$ cat config.mk
export PLATFORM = ihp-sg13g2
export DESIGN_NAME = pe_uno_sched
export DESIGN_NICKNAME = d
export VERILOG_FILES = /design/src/rtl/pe_uno_sched.sv
export SDC_FILE = /design/constraint.sdc
export NUM_CORES = 1
export LEC_CHECK = 0
export ABC_AREA = 0
export BUFFER_PORTS_ARGS = -buffer_cell sg13g2_buf_2
export CORE_MARGIN = 24
export CORE_UTILIZATION = 41
export CTS_BUF_LIST = sg13g2_buf_16
export DETAILED_ROUTE_END_ITERATION = 10
export PLACE_DENSITY_LB_ADDON = 0.25
export SETUP_SLACK_MARGIN = 0.4
export SLEW_MARGIN = 20
export SYNTH_ARGS = -nofsm -noshare
export SYNTH_HDL_FRONTEND = slang
export SYNTH_SLANG_ARGS = --single-unit
$ cat constraint.sdc
create_clock -name clk -period 1.8 [get_ports clk]
set_input_delay 0.18 -clock clk [delete_from_list [all_inputs] [get_ports clk]]
set_output_delay 0.18 -clock clk [all_outputs]
set_load 0.05 [all_outputs]
$ cat src/rtl/pe_uno_sched.sv
// Scheduler that sequences GEMM accumulate runs and Horner-ordered unary coefficient reads for a PE column.
// Optional busy-cycle performance counter is enabled by defining PE_SCHED_PERF_EN.
//
// state   | meaning
// IDLE    | waiting for a command, cmd_ready high
// RUN     | issuing cmd_len cycles (coefficient reads for unary ops)
// DRAIN   | DRAIN_CYC cycles letting the PE pipeline empty
// DONE    | one-cycle completion pulse
module pe_uno_sched #(
  parameter int MUL_BW    = 16,
  parameter int LEN_BW    = 5,
  parameter int DRAIN_CYC = 3
) (
  input  logic                clk,
  input  logic                rst_n,
  input  logic                cmd_valid,
  output logic                cmd_ready,
  input  logic [1:0]          cmd_op,
  input  logic [LEN_BW-1:0]   cmd_len,
  input  logic                abort,
  output logic [1:0]          gemm_uno,
  output logic                coef_rd_en,
  output logic [LEN_BW+1:0]   coef_addr,
  input  logic [MUL_BW-1:0]   coef_rdata,
  output logic [MUL_BW-1:0]   wc_o,
  output logic                wc_vld,
  output logic                busy,
  output logic                done
`ifdef PE_SCHED_PERF_EN
  ,
  output logic [31:0]         perf_cnt
`endif
);

  localparam int DRN_BW = (DRAIN_CYC > 1) ? $clog2(DRAIN_CYC) : 1;

  typedef enum logic [1:0] {
    S_IDLE  = 2'b00,
    S_RUN   = 2'b01,
    S_DRAIN = 2'b10,
    S_DONE  = 2'b11
  } state_t;

  state_t              state, state_nxt;
  logic [1:0]          op_q, op_nxt;
  logic [LEN_BW-1:0]   cnt, cnt_nxt;
  logic [DRN_BW-1:0]   drn_cnt, drn_nxt;

  always_ff @(posedge clk or negedge rst_n) begin
    if (!rst_n) begin
      state   <= S_IDLE;
      op_q    <= 2'b00;
      cnt     <= '0;
      drn_cnt <= '0;
    end else begin
      state   <= state_nxt;
      op_q    <= op_nxt;
      cnt     <= cnt_nxt;
      drn_cnt <= drn_nxt;
    end
  end

  always_comb begin
    state_nxt  = state;
    op_nxt     = op_q;
    cnt_nxt    = cnt;
    drn_nxt    = drn_cnt;
    cmd_ready  = 1'b0;
    busy       = 1'b1;
    done       = 1'b0;
    coef_rd_en = 1'b0;
    coef_addr  = '0;
    case (state)
      S_IDLE: begin
        cmd_ready = 1'b1;
        busy      = 1'b0;
        if (cmd_valid) begin
          op_nxt = cmd_op;
          if (cmd_len == '0) begin
            cnt_nxt   = '0;
            state_nxt = S_DONE;
          end else begin
            cnt_nxt   = cmd_len - LEN_BW'(1);
            state_nxt = S_RUN;
          end
        end
      end
      S_RUN: begin
        if (abort) begin
          cnt_nxt   = '0;
          state_nxt = S_IDLE;
        end else begin
          // cnt counts down, so the highest term index is read first (Horner order)
          if (op_q != 2'b00) begin
            coef_rd_en = 1'b1;
            coef_addr  = {op_q, cnt};
          end
          if (cnt == '0) begin
            drn_nxt   = DRN_BW'(DRAIN_CYC - 1);
            state_nxt = S_DRAIN;
          end else begin
            cnt_nxt = cnt - LEN_BW'(1);
          end
        end
      end
      S_DRAIN: begin
        if (abort) begin
          drn_nxt   = '0;
          state_nxt = S_IDLE;
        end else if (drn_cnt == '0) begin
          state_nxt = S_DONE;
        end else begin
          drn_nxt = drn_cnt - DRN_BW'(1);
        end
      end
      S_DONE: begin
        done      = 1'b1;
        state_nxt = S_IDLE;
      end
      default: state_nxt = S_IDLE;
    endcase
  end

  // Mode select follows the next state so it lines up with RUN/DRAIN at the PE column.
  always_ff @(posedge clk or negedge rst_n) begin
    if (!rst_n) begin
      gemm_uno <= 2'b00;
    end else if (state_nxt == S_RUN || state_nxt == S_DRAIN) begin
      gemm_uno <= op_nxt;
    end else begin
      gemm_uno <= 2'b00;
    end
  end

  // coef_rdata is captured on the edge that closes the read cycle.
  always_ff @(posedge clk or negedge rst_n) begin
    if (!rst_n) begin
      wc_o   <= '0;
      wc_vld <= 1'b0;
    end else if (coef_rd_en) begin
      wc_o   <= coef_rdata;
      wc_vld <= 1'b1;
    end else begin
      wc_o   <= '0;
      wc_vld <= 1'b0;
    end
  end

`ifdef PE_SCHED_PERF_EN
  always_ff @(posedge clk or negedge rst_n) begin
    if (!rst_n) begin
      perf_cnt <= '0;
    end else if (busy && (perf_cnt != 32'hFFFF_FFFF)) begin
      perf_cnt <= perf_cnt + 32'd1;
    end
  end
`endif

endmodule

$ cat ihp-sg13g2_excerpts/config.mk
# Some lines of ihp-sg13g2/config.mk
# A value set with ?= is a default, which the design's own settings replace.
export DONT_USE_CELLS += \
sg13g2_lgcp_1 \
sg13g2_sighold \
sg13g2_slgcp_1 \
sg13g2_dfrbp_2
export IO_PLACER_V ?= Metal2
export IO_PLACER_H ?= Metal3
export MIN_ROUTING_LAYER    ?= Metal2
export MAX_ROUTING_LAYER    ?= Metal5
$ cat ihp-sg13g2_excerpts/tech.lef
# Some lines of ihp-sg13g2/lef/sg13g2_tech.lef
LAYER Metal2
  TYPE ROUTING ;
  DIRECTION VERTICAL ;
  PITCH 0.48 ;
  WIDTH 0.20 ;
END Metal2
LAYER Metal3
  TYPE ROUTING ;
  DIRECTION HORIZONTAL ;
  PITCH 0.42 ;
  WIDTH 0.20 ;
END Metal3
LAYER Metal4
  TYPE ROUTING ;
  DIRECTION VERTICAL ;
  PITCH 0.48 ;
  WIDTH 0.20 ;
END Metal4
LAYER Metal5
  TYPE ROUTING ;
  DIRECTION HORIZONTAL ;
  PITCH 0.42 ;
  WIDTH 0.20 ;
END Metal5
# Some lines of ihp-sg13g2/lef/sg13g2_stdcell.lef
SITE CoreSite
  CLASS CORE ;
  SIZE 0.48 BY 3.78 ;
END CoreSite
$ cat ihp-sg13g2_excerpts/setRC.tcl
# Some lines of ihp-sg13g2/setRC.tcl
# kohm/um and pF/um, for estimates until the routed wires are extracted.
set_layer_rc -layer Metal2 -resistance 2.53519E-03 -capacitance 1.69121E-04
set_layer_rc -layer Metal3 -resistance 1.54329E-03 -capacitance 1.82832E-04
set_layer_rc -layer Metal4 -resistance 6.31424E-04 -capacitance 1.66454E-04
set_layer_rc -layer Metal5 -resistance 6.84051E-04 -capacitance 8.57431E-05
set_wire_rc -signal -resistance 2.07259E-03 -capacitance 1.73072E-04
set_wire_rc -clock -resistance 2.48603E-03 -capacitance 1.44812E-04
$ cat ihp-sg13g2_excerpts/cells.lib
/* Excerpt of the cell library that the flow read, with its values unchanged. It holds, for a
   selection of cell families, the type with the most total area after synthesis (run 1). It also
   covers part of the worst setup path after layout (run 1). Delay tables are given for some arcs of
   that path, cut to the rows and columns near its slews and loads. Further tables are examples,
   with their first few index points only. Other cells, attributes and tables are omitted. */
/* ihp-sg13g2/lib/sg13g2_stdcell_typ_1p20V_25C.lib */
library (sg13g2_stdcell_typ_1p20V_25C) {
  delay_model : table_lookup;
  capacitive_load_unit (1,pf);
  leakage_power_unit : "1pW";
  time_unit : "1ns";
  voltage_unit : "1V";
  nom_temperature : 25;
  nom_voltage : 1.2;
  operating_conditions (sg13g2_stdcell_typ_1p20V_25C) {
    process : 1;
    temperature : 25;
    voltage : 1.2;
  }
  lu_table_template (TIMING_DELAY_7x7ds1) {
    variable_1 : input_net_transition;
    variable_2 : total_output_net_capacitance;
  }
  power_lut_template (passive_POWER_7x1ds1) {
    variable_1 : input_transition_time;
  }
  cell (sg13g2_and2_1) {
    area : 9.072;
    cell_leakage_power : 137.61;
    pin (X) {
      direction : "output";
      function : "(A*B)";
      max_capacitance : 0.3;
      timing () {
        related_pin : "B";
        timing_sense : positive_unate;
        timing_type : combinational;
        cell_rise (TIMING_DELAY_7x7ds1) {
          index_1 ("0.0186, 0.0966");
          index_2 ("0.001, 0.0234");
          values ( \
            "0.0708644, 0.139707", \
            "0.101782, 0.171414" \
          );
        }
      }
    }
    pin (A) {
      direction : "input";
      capacitance : 0.00254256;
    }
    pin (B) {
      direction : "input";
      capacitance : 0.00253612;
    }
  }
  cell (sg13g2_buf_2) {
    area : 9.072;
    pin (X) {
      direction : "output";
      function : "A";
      max_capacitance : 0.6;
      timing () {
        related_pin : "A";
        timing_sense : positive_unate;
        timing_type : combinational;
        cell_rise (TIMING_DELAY_7x7ds1) {
          index_1 ("0.0186, 0.0966");
          index_2 ("0.0468, 0.078");
          values ( \
            "0.126202, 0.169967", \
            "0.164723, 0.20844" \
          );
        }
      }
    }
    pin (A) {
      direction : "input";
      capacitance : 0.00261926;
    }
  }
  cell (sg13g2_dfrbpq_1) {
    area : 48.9888;
    cell_leakage_power : 510.516;
    pin (Q) {
      direction : "output";
      function : "IQ";
      max_capacitance : 0.3;
      timing () {
        related_pin : "CLK";
        timing_sense : non_unate;
        timing_type : rising_edge;
        cell_fall (TIMING_DELAY_7x7ds1) {
          index_1 ("0.0186, 0.0966");
          index_2 ("0.0234, 0.039");
          values ( \
            "0.209118, 0.243731", \
            "0.246853, 0.281603" \
          );
        }
      }
    }
    pin (CLK) {
      direction : "input";
      capacitance : 0.00276968;
      internal_power () {
        rise_power (passive_POWER_7x1ds1) {
          index_1 ("0.0186, 0.0966");
          values ( \
            "0.0110468, 0.0106605" \
          );
        }
      }
    }
    pin (D) {
      direction : "input";
      capacitance : 0.00141962;
    }
    pin (RESET_B) {
      direction : "input";
      capacitance : 0.00508666;
    }
    ff (IQ,IQN) {
      clear : "RESET_B'";
      clocked_on : "CLK";
      next_state : "D";
    }
  }
  cell (sg13g2_nand2b_2) {
    area : 14.5152;
    pin (Y) {
      direction : "output";
      function : "!(!A_N*B)";
      max_capacitance : 0.6;
      timing () {
        related_pin : "A_N";
        timing_sense : positive_unate;
        timing_type : combinational;
        cell_fall (TIMING_DELAY_7x7ds1) {
          index_1 ("0.0186, 0.0966");
          index_2 ("0.001, 0.0468, 0.078");
          values ( \
            "0.0842136, 0.188233, 0.254974", \
            "0.122387, 0.226631, 0.293458" \
          );
        }
      }
    }
    pin (A_N) {
      direction : "input";
      capacitance : 0.00219968;
    }
    pin (B) {
      direction : "input";
      capacitance : 0.00561566;
    }
  }
  cell (sg13g2_nand3_1) {
    area : 9.072;
    cell_leakage_power : 87.1848;
    pin (Y) {
      direction : "output";
      function : "!(A*B*C)";
      max_capacitance : 0.3;
    }
    pin (A) {
      direction : "input";
      capacitance : 0.00287977;
    }
    pin (B) {
      direction : "input";
      capacitance : 0.00300949;
    }
    pin (C) {
      direction : "input";
      capacitance : 0.00297917;
    }
  }
  cell (sg13g2_nor2_1) {
    area : 7.2576;
    cell_leakage_power : 82.9235;
    pin (Y) {
      direction : "output";
      function : "!(A+B)";
      max_capacitance : 0.3;
    }
    pin (A) {
      direction : "input";
      capacitance : 0.00304068;
    }
    pin (B) {
      direction : "input";
      capacitance : 0.00291906;
    }
  }
  cell (sg13g2_nor3_2) {
    area : 16.3296;
    pin (Y) {
      direction : "output";
      function : "!(A+B+C)";
      max_capacitance : 0.6;
      timing () {
        related_pin : "B";
        timing_sense : negative_unate;
        timing_type : combinational;
        cell_rise (TIMING_DELAY_7x7ds1) {
          index_1 ("0.0966, 0.174");
          index_2 ("0.001, 0.0468");
          values ( \
            "0.0892436, 0.298488", \
            "0.103805, 0.324675" \
          );
        }
      }
    }
    pin (A) {
      direction : "input";
      capacitance : 0.00575969;
    }
    pin (B) {
      direction : "input";
      capacitance : 0.0057518;
    }
    pin (C) {
      direction : "input";
      capacitance : 0.00557185;
    }
  }
  cell (sg13g2_o21ai_1) {
    area : 9.072;
    cell_leakage_power : 126.64;
    pin (Y) {
      direction : "output";
      function : "!((A1+A2)*B1)";
      max_capacitance : 0.3;
    }
    pin (A1) {
      direction : "input";
      capacitance : 0.00337155;
    }
    pin (A2) {
      direction : "input";
      capacitance : 0.0033406;
    }
    pin (B1) {
      direction : "input";
      capacitance : 0.00320963;
    }
  }
}
The excerpt's cells in the synthesized netlist (run 1):

Cells by type
* dfrbpq_1: number 30, area of all instances 1469.7 sq um
* and2_1: number 24, area of all instances 217.7 sq um
* o21ai_1: number 10, area of all instances 90.7 sq um
* nand3_1: number 9, area of all instances 81.6 sq um
* nor2_1: number 8, area of all instances 58.1 sq um
* nand2b_2: number 2, area of all instances 29.0 sq um
* buf_2: number 2, area of all instances 18.1 sq um
* nor3_2: number 1, area of all instances 16.3 sq um
* other types (18): number 49, area of all instances 495.3 sq um
* total: number 135, area of all instances 2476.6 sq um

Slew, load and delay along the final worst setup path (run 1):

With extracted wires. A load is pins plus wire; the timer also models wire resistance, so a delay can differ from the table's value at that load.

* kind: reg-to-output
* launch clock arrival: 0.1543 ns

Arcs
* dfrbpq_1: pins CLK -> Q, transitions rise -> fall, wire delay to the input 0.0000 ns, slew at the input 0.0210 ns, fanout 7, load capacitance 0.0286 pF, cell delay 0.2218 ns, output arrival 0.3761 ns
* nand2b_2: pins A_N -> Y, transitions fall -> fall, wire delay to the input 0.0001 ns, slew at the input 0.0932 ns, fanout 6, load capacitance 0.0287 pF, cell delay 0.1836 ns, output arrival 0.5598 ns
* nor3_2: pins B -> Y, transitions fall -> rise, wire delay to the input 0.0004 ns, slew at the input 0.0992 ns, fanout 4, load capacitance 0.0128 pF, cell delay 0.1436 ns, output arrival 0.7038 ns
* buf_1: pins A -> X, transitions rise -> rise, wire delay to the input 0.0001 ns, slew at the input 0.1170 ns, fanout 6, load capacitance 0.0205 pF, cell delay 0.1460 ns, output arrival 0.8499 ns
* and2_1: pins B -> X, transitions rise -> rise, wire delay to the input 0.0002 ns, slew at the input 0.0916 ns, fanout 1, load capacitance 0.0040 pF, cell delay 0.1092 ns, output arrival 0.9593 ns
* buf_2: pins A -> X, transitions rise -> rise, wire delay to the input 0.0000 ns, slew at the input 0.0318 ns, fanout 1, load capacitance 0.0603 pF, cell delay 0.1506 ns, output arrival 1.1099 ns

* data arrival time: 1.1117 ns
* data required time: 1.6200 ns
* path slack: 0.5083 ns

==> flow_summary.json, run 1 <==
{
  "placed_area_um2": 3010,
  "root_buffer": "buf_16",
  "p_per_area_nw_per_um2": 880.0,
  "rsz0062_at_grt": "false",
  "netlist.area_leader.share_pct": 59.34,
  "diodes": 0,
  "slowest_stage": "dfrbpq_1",
  "maxCapViolCount": 0,
  "fin_util_pct": 61.78,
  "postCtsHoldBufs": 0,
  "crit_chain": "nand2b_2 > nor3_2 > buf_1 > and2_1 > buf_2",
  "synth.distinct_cells": 26,
  "routed_via_density": 5.401,
  "fin_worst_skew_ns": 0.001155,
  "syn_area_um2": 2477,
  "cts_resized": 0,
  "finalSetupTns_ns": 0,
  "fp.coreArea_um2": 5550,
  "synth_ff_type": "dfrbpq_1",
  "cts_tree": "built",
  "dp_hpwl_um": 4396,
  "avgSynthCellArea_um2": 18.35,
  "grt_overflow_total": 0,
  "yosys-top-cells-area": "dfrbpq_1 (59%), and2_1 (8.8%), o21ai_1 (3.7%), nand3_1 (3.3%), nor2_1 (2.3%)",
  "fillers": 268,
  "final_nets": 234,
  "max_stage_delay_ns": 0.22,
  "grt_max_degree": 9,
  "die_w_um": 125.7,
  "h-tree-depth": 3,
  "drive_above_1_share_pct": 33.82,
  "dr.pass1.iters": 4,
  "setup_violations": 0,
  "worst_slew_pin_slew_ns": 0.2720,
  "path_max_fanout": 7,
  "std_cell_rows": 19,
  "path_clk_slew_ns": 0.02,
  "critPathKind": "register to output port",
  "run_status": "finished clean",
  "report.final.hold_viol_count": 0,
  "grt_pass1_vias": 1194,
  "via_count": 1118,
  "ir_worst_vdd_v": 0.006345,
  "final_area_um2": 3429,
  "worstPathArrival_ns": 1.11,
  "synth_nets": 162,
  "start_kind": "register",
  "ctsLongestPathBuffers": 2,
  "wire_per_inst_um": 25.85,
  "hp-class": "input pin to register",
  "postSynthCellCount": 135,
  "finalMaxSlewViolations": 0,
  "grt_pass1_wl_um": 8200,
  "drtIter0Drc": 65,
  "numCtsBuffers": 9,
  "antenna_left": 0,
  "max_freq_mhz": 774.2,
  "slew_headroom_pct": 89.15,
  "ys_seq_area_share_pct": 59.34,
  "crit_required_ns": 1.62,
  "p_leak_nw": 163.3,
  "synth_top_area_cell": "dfrbpq_1",
  "design.die.area_um2": 15810,
  "wirelength_um": 5350,
  "ys_top_cells_by_count": "dfrbpq_1 (30), and2_1 (24), o21ai_1 (10)",
  "routabilityCongestion": 0.5440,
  "drc": 0,
  "start_util_pct": 44.62,
  "io_pins": 57,
  "synth_warnings": 1,
  "fin_crit_sh_pct": 71.76,
  "antenna_found_initial": 0,
  "drv_fanout": 0,
  "cp-end-kind": "output port",
  "ys_seq_elements": 30,
  "grt.total_usage_pct": 4.748,
  "port_buffers": 56,
  "tap_cells": 0,
  "period_minus_slack_ns": 1.292,
  "die_h_um": 125.7,
  "cts_setup_buffers": 0,
  "cts_sinks": 30,
  "yosysMostFrequentCell": "dfrbpq_1",
  "synthToLayoutAreaGrowth_pct": 38.46,
  "clk_latency_ns": 0.15
}
logic make-up (layout without fill, tap and decap cells):
group                     Yosys count  in the layout  synth area share (%)
AOI/OAI and AO/OA                  19             19                 8.202
xor gates and xnor gates            1              1                0.5861
buffers and inverters              11             83                 3.150
DFF                                30             30                 59.34
muxes                               3              3                 2.198
and+or+nand+nor                    71             71                 26.52
cells in the final DEF, fill, tap and decap left out, types with 2 or more instances in the layout:
cell / instances
a21o_1: 3
a221oi_1: 3
a22oi_1: 2
and2_1: 24
buf_1: 9
buf_16: 9
buf_2: 56
dfrbpq_1: 30
inv_1: 9
mux2_1: 3
nand2_1: 7
nand2b_1: 2
nand2b_2: 2
nand3_1: 9
nor2_1: 8
nor2b_1: 6
nor3_1: 6
o21ai_1: 10
or2_1: 2
worst paths after layout:
kind / start / cells after the start / to / slack, ns
worst max-delay path: state[1]$_DFF_PN0_ / 5 / coef_addr[2] / 0.51
worst min-delay path: coef_rdata[13] / 2 / wc_o[13]$_DFF_PN0_ / 0.17
worst max register to register: state[1]$_DFF_PN0_ / 6 / wc_o[10]$_DFF_PN0_ / 0.54
worst min register to register: cnt[4]$_DFFE_PN0P_ / 2 / cnt[4]$_DFFE_PN0P_ / 0.33
max in group asynchronous: rst_n / 3 / cnt[1]$_DFFE_PN0P_ / 1.05
min in group asynchronous: rst_n / 1 / wc_o[7]$_DFF_PN0_ / 0.24
layout make-up:
| type | count | area [um2] | area share, % |
|---|---|---|---|
| Clock buffer | 9 | 408.2 | 11.90 |
| Clock inverter | 2 | 10.89 | 0.3175 |
| Inverter | 7 | 38.10 | 1.111 |
| Multi-Input combinational cell | 94 | 929.0 | 27.09 |
| Sequential cell | 30 | 1470 | 42.86 |
| Timing Repair Buffer | 65 | 573.4 | 16.72 |
sequential cells by signal, indices dropped and copies added, names as in the netlist:
signal	count
state	2
wc_vld	1
op_q	2
gemm_uno	2
cnt	5
drn_cnt	2
wc_o	16
metrics by stage:
step | hold slack [ns] | std cells | worst slack (ns) | power, mW
finish | 0.1732 | 207 | 0.5083 | 3.018
global route | 0.1684 | 207 | 0.4122 | 3.134
CTS | 0.1651 | 207 | 0.5076 | 3.032
detailed placement | 0.3179 | 196 | 0.5492 | 2.060
global placement | 0.3288 | 196 | 0.6070 | 2.040
floorplan | 0.2665 | 135 | 0.6736 | 1.825
routing by layer:
layer / wire [um] / global-route usage [%]
Metal3: 2543 / 7.935
Metal2: 2794 / 11.45
Metal5: 0 / 0
Metal4: 12 / 0
critical path, delay by kind of cell (launching register included):
kind	cells	cell delay [ns]
buffers and inverters	2	0.30
AND/OR/NAND/NOR	3	0.43
flip-flops	1	0.22
power breakdown:
part | total [mW] | internal, mW | switching, mW
combinational | 0.790 | 0.273 | 0.517
clock | 0.966 | 0.727 | 0.239
sequential | 1.26 | 1.17 | 0.0876
total | 3.02 | 2.17 | 0.843
Power figures use the tool's default switching activity.
==> run 2: changes to the inputs <==
==> constraint.sdc (replaced) <==
create_clock -name clk -period 1.1 [get_ports clk]
set_input_delay 0.11 -clock clk [delete_from_list [all_inputs] [get_ports clk]]
set_output_delay 0.11 -clock clk [all_outputs]
set_load 0.05 [all_outputs]
==> flow_summary.json, run 2 (synthesis gave the netlist of run 1 again) <==
{
  "slew_headroom_pct": 91.34,
  "drv_fanout": 0,
  "period_minus_slack_ns": 1.001,
  "seq_power_share_pct": 36.5,
  "io_pins": 57,
  "hold_ws_ns": 0.1056,
  "std_cell_rows": 19,
  "final_nets": 258,
  "ir_worst_vdd_v": 0.01606,
  "p_per_area_nw_per_um2": 1381,
  "crit_required_ns": 0.99,
  "diodes": 0,
  "final_area_um2": 4081,
  "grt.total_usage_pct": 5.421,
  "maxCapViolCount": 0,
  "regMostFlops": "wc_o",
  "power_mw": 5.635,
  "cts_sinks": 30,
  "critPathKind": "register to output port",
  "final_cell_mix": "buf_2 (50), dfrbpq_1 (26), buf_1 (18), and2_1 (17), buf_8 (14)",
  "post-place-ws_ns": 0.05395,
  "crit_top_cell": "buf_8",
  "numCtsBuffers": 9,
  "placed_cells": 201,
  "share_comb_of_total_power_pct": 34.7,
  "die_w_um": 125.7,
  "cts_tree": "built",
  "run_status": "finished clean",
  "crit_buf_inv": 2,
  "wirelength_um": 6427,
  "placed_area_um2": 3084,
  "root_buffer": "buf_16",
  "via_count": 1287,
  "start_util_pct": 44.62,
  "grt_overflow_total": 0,
  "internal_power_mw": 4.061,
  "grt_pass1_wl_um": 8985,
  "fin_util_pct": 73.52,
  "design.die.area_um2": 15810,
  "final_cells": 235,
  "max_stage_delay_ns": 0.18,
  "postCtsHoldBufs": 0,
  "routabilityCongestion": 0.5496,
  "finalSetupTns_ns": 0,
  "fp.coreArea_um2": 5550,
  "clk_latency_ns": 0.16,
  "ctsLongestPathBuffers": 2,
  "grt_pass1_vias": 1242,
  "sw_frac_of_total_pct": 27.92,
  "setup_violations": 0,
  "largest_reg_flops": 16,
  "finalMaxSlewViolations": 0,
  "routed_via_density": 5.477,
  "die_h_um": 125.7,
  "fin_crit_sh_pct": 90.99,
  "dp_hpwl_um": 4513,
  "max_freq_mhz": 999.1,
  "h-tree-depth": 3,
  "p_switching_mw": 1.573,
  "slowest_stage": "dfrbpq_2",
  "p_leak_nw": 140.9,
  "worst_slew_pin_slew_ns": 0.2172,
  "port_buffers": 56,
  "report.final.hold_viol_count": 0,
  "synthToLayoutAreaGrowth_pct": 64.76,
  "setup_ws_ns": 0.09907,
  "grt_max_degree": 9,
  "rsz0062_at_grt": "true",
  "crit_chain": "nand2b_2 > nor3_2 > buf_8 > and2_2 > buf_8",
  "path_clk_slew_ns": 0.02,
  "drtIter0Drc": 110,
  "clkPwrFrac_pct": 28.8,
  "drc": 0,
  "worstPathArrival_ns": 0.89,
  "path_max_fanout": 8,
  "drive_above_1_share_pct": 45.11,
  "start_kind": "register",
  "fin_worst_skew_ns": 0.002059,
  "hp-class": "input pin to register",
  "dr.pass1.iters": 4,
  "antenna_left": 0,
  "wire_per_inst_um": 27.35,
  "cp-end-kind": "output port",
  "tap_cells": 0,
  "antenna_found_initial": 0,
  "largestRegisters": "wc_o x16, cnt x5",
  "final_common_cell": "buf_2",
  "crit_family": "simple AND/OR/NAND/NOR gates"
}
[run 2: cell count changes in the layout (fill, tap and decap cells not counted), moves of 6 or more]
cell    before  now
and2_1      24   17
and2_2       0    7
buf_1        9   18
buf_2       56   50
buf_8        0   14
[run 2: per-layer routing]
layer	global-route usage [%]	routed length, um	vias up
Metal5	0	0	-
Metal2	15.77	4003	575
Metal1	-	-	676
Metal3	6.988	2307	36
Metal4	0	116	0
[run 2: area by class of cell]
cell class | instances | area, um2
clock buffer | 9 | 408.2
clock inverter | 6 | 32.66
fill | 228 | 1470
inverter | 7 | 50.80
multi-input combinational | 94 | 972.5
sequential | 30 | 1477
timing repair buffer | 89 | 1139
[run 2: worst paths after layout]
kind / from / end / slack (ns) / cells after the start
max in group asynchronous: rst_n / wc_o[11]$_DFF_PN0_ / 0.62 / 2
setup / recovery: state[1]$_DFF_PN0_ / coef_addr[2] / 0.1 / 5
min in group asynchronous: rst_n / gemm_uno[1]$_DFF_PN0_ / 0.19 / 1
hold / removal: coef_rdata[1] / wc_o[1]$_DFF_PN0_ / 0.11 / 2
hold reg to reg: cnt[4]$_DFFE_PN0P_ / cnt[4]$_DFFE_PN0P_ / 0.33 / 2
setup reg to reg: state[1]$_DFF_PN0_ / cnt[1]$_DFFE_PN0P_ / 0.1 / 7
[run 2: repair_timing]
item                                    4_1_cts  5_1_grt
pin swaps                                     7       11
endpoints found under the setup margin       41       41
resized for setup                            36       16
setup buffers                                14        5
[run 2: power groups by stage]
stage / sequential [mW] / combinational (mW) / clock, mW
finish: 2.06 / 1.96 / 1.62
global placement: 2.06 / 1.35 / 0
global route: 2.08 / 2.09 / 1.68
floorplan: 2.27 / 0.791 / 0
detailed placement: 2.07 / 1.36 / 0
CTS: 2.05 / 1.71 / 1.63
==> run 3: changes to the inputs <==
==> constraint.sdc (replaced) <==
create_clock -name clk -period 1.1 [get_ports clk]
set_input_delay 0.275 -clock clk [delete_from_list [all_inputs] [get_ports clk]]
set_output_delay 0.275 -clock clk [all_outputs]
set_load 0.05 [all_outputs]
==> flow_summary.json, run 3 (synthesis gave the netlist of run 1 again) <==
{
  "drv_fanout": 0,
  "seq_power_share_pct": 34.6,
  "r2r_slack_ns": -0.02,
  "synthToLayoutAreaGrowth_pct": 85.57,
  "ctsLongestPathBuffers": 2,
  "drtIter0Drc": 134,
  "std_cell_rows": 19,
  "final_nets": 278,
  "worstPathArrival_ns": 0.89,
  "clk_latency_ns": 0.16,
  "final_common_cell": "buf_8",
  "r2r_cells": 7,
  "maxCapViolCount": 0,
  "root_buffer": "buf_16",
  "path_clk_slew_ns": 0.02,
  "sw_frac_of_total_pct": 29.16,
  "finalSetupTns_ns": -0.3741,
  "tap_cells": 0,
  "critPathKind": "register to output port",
  "design.die.area_um2": 15810,
  "fp.coreArea_um2": 5550,
  "die_h_um": 125.7,
  "rsz0062_at_grt": "true",
  "report.final.hold_viol_count": 0,
  "antenna_found_initial": 0,
  "start_util_pct": 44.62,
  "diodes": 0,
  "dp_hpwl_um": 4562,
  "drive_above_1_share_pct": 55.69,
  "placed_cells": 210,
  "routed_via_density": 5.898,
  "p_leak_nw": 130.8,
  "wire_per_inst_um": 33.08,
  "grt.total_usage_pct": 6.786,
  "clkPwrFrac_pct": 26.7,
  "io_pins": 57,
  "numCtsBuffers": 9,
  "worst_slew_pin_slew_ns": 0.2274,
  "antenna_left": 0,
  "hold_depth": 2,
  "die_w_um": 125.7,
  "slew_headroom_pct": 90.93,
  "max_freq_mhz": 860.0,
  "finalMaxSlewViolations": 0,
  "final_cell_mix": "buf_8 (41), buf_2 (39), buf_1 (27), dfrbpq_2 (22), and2_1 (16)",
  "cts_sinks": 30,
  "share_comb_of_total_power_pct": 38.7,
  "p_switching_mw": 1.814,
  "dr.pass1.iters": 4,
  "start_kind": "register",
  "grt_max_degree": 9,
  "h-tree-depth": 3,
  "grt_pass1_vias": 1454,
  "crit_required_ns": 0.82,
  "post-place-ws_ns": -0.02125,
  "wirelength_um": 8435,
  "setup_ws_ns": -0.06284,
  "drc": 0,
  "internal_power_mw": 4.406,
  "ir_worst_vdd_v": 0.01068,
  "final_cells": 255,
  "cp-end-kind": "output port",
  "setup_violations": 10,
  "failed_checks": "negative setup slack",
  "routabilityCongestion": 0.5532,
  "port_buffers": 56,
  "period_minus_slack_ns": 1.163,
  "hp-class": "input pin to register",
  "path_max_fanout": 7,
  "fin_worst_skew_ns": 0.003246,
  "run_status": "finished with violations",
  "largest_reg_flops": 16,
  "grt_pass1_wl_um": 11450,
  "largestRegisters": "wc_o x16, cnt x5",
  "cts_tree": "built",
  "postCtsHoldBufs": 0,
  "regMostFlops": "wc_o",
  "grt_overflow_total": 0,
  "p_per_area_nw_per_um2": 1353,
  "via_count": 1504,
  "fin_crit_sh_pct": 105.7
}
==> run 3: cell types whose count changed in the layout (fill, tap and decap cells not counted), sizes merged <==
cell	before	now
buf	98	118
==> run 3: power groups by stage <==
stage | clock (mW) | combinational (mW) | sequential (mW)
final | 1.66 | 2.41 | 2.15
after floorplan | 0 | 0.797 | 2.27
after CTS | 1.62 | 2.13 | 2.11
after global placement | 0 | 1.37 | 2.06
after detailed placement | 0 | 1.39 | 2.07
after global routing | 1.73 | 2.53 | 2.17
==> run 3: path summary, 6_finish.rpt <==
kind                                    start                 end
min                            coef_rdata[10]  wc_o[10]$_DFF_PN0_
min in group asynchronous               rst_n   wc_o[3]$_DFF_PN0_
max                        state[1]$_DFF_PN0_        coef_addr[3]
max reg2reg                state[0]$_DFF_PN0_  cnt[0]$_DFFE_PN0P_
max in group asynchronous               rst_n  cnt[3]$_DFFE_PN0P_
min reg2reg                cnt[4]$_DFFE_PN0P_  cnt[4]$_DFFE_PN0P_
==> run 3: metrics by stage <==
stage	cell area, um2	hold slack, ns	power (mW)	utilization (%)
after floorplan	2558	0.2863	3.065	-
after global placement	3157	0.3179	3.433	56.88
after detailed placement	3157	0.3141	3.467	56.88
after CTS	4427	0.2612	5.851	79.76
after global routing	4596	0.2537	6.420	82.80
final	4596	0.2734	6.220	82.80
==> run 3: repair_timing <==
action | in CTS | in global routing
resized for setup | 106 | 24
setup buffers | 21 | 9
pin swaps | 16 | 8
gates cloned | 0 | 0
endpoints found under the setup margin | 60 | 61
==> run 3: area by class of cell <==
| type | count | area [um2] |
|---|---|---|
| inverter | 7 | 61.69 |
| timing repair buffer | 109 | 1577 |
| multi-input combinational | 94 | 1007 |
| clock inverter | 6 | 32.66 |
| fill | 157 | 954.4 |
| clock buffer | 9 | 408.2 |
| sequential | 30 | 1510 |
==> run 3: worst max-delay path: stages, from the launching register on <==
cell and delay (ns):
dfrbpq_2 0.18, nand2b_2 0.12, nor3_2 0.13, buf_8 0.11, and2_2 0.11, buf_8 0.09
==> run 3: per-layer routing <==
layer   share of wire (%)  wire, um  vias up  track usage, %
Metal2                 54      4594      720           18.98
Metal3                 41      3430       65           8.995
Metal4                4.9       410        0          0.4414
Metal1                  -         -      719               -
Metal5                  0         0        -               0
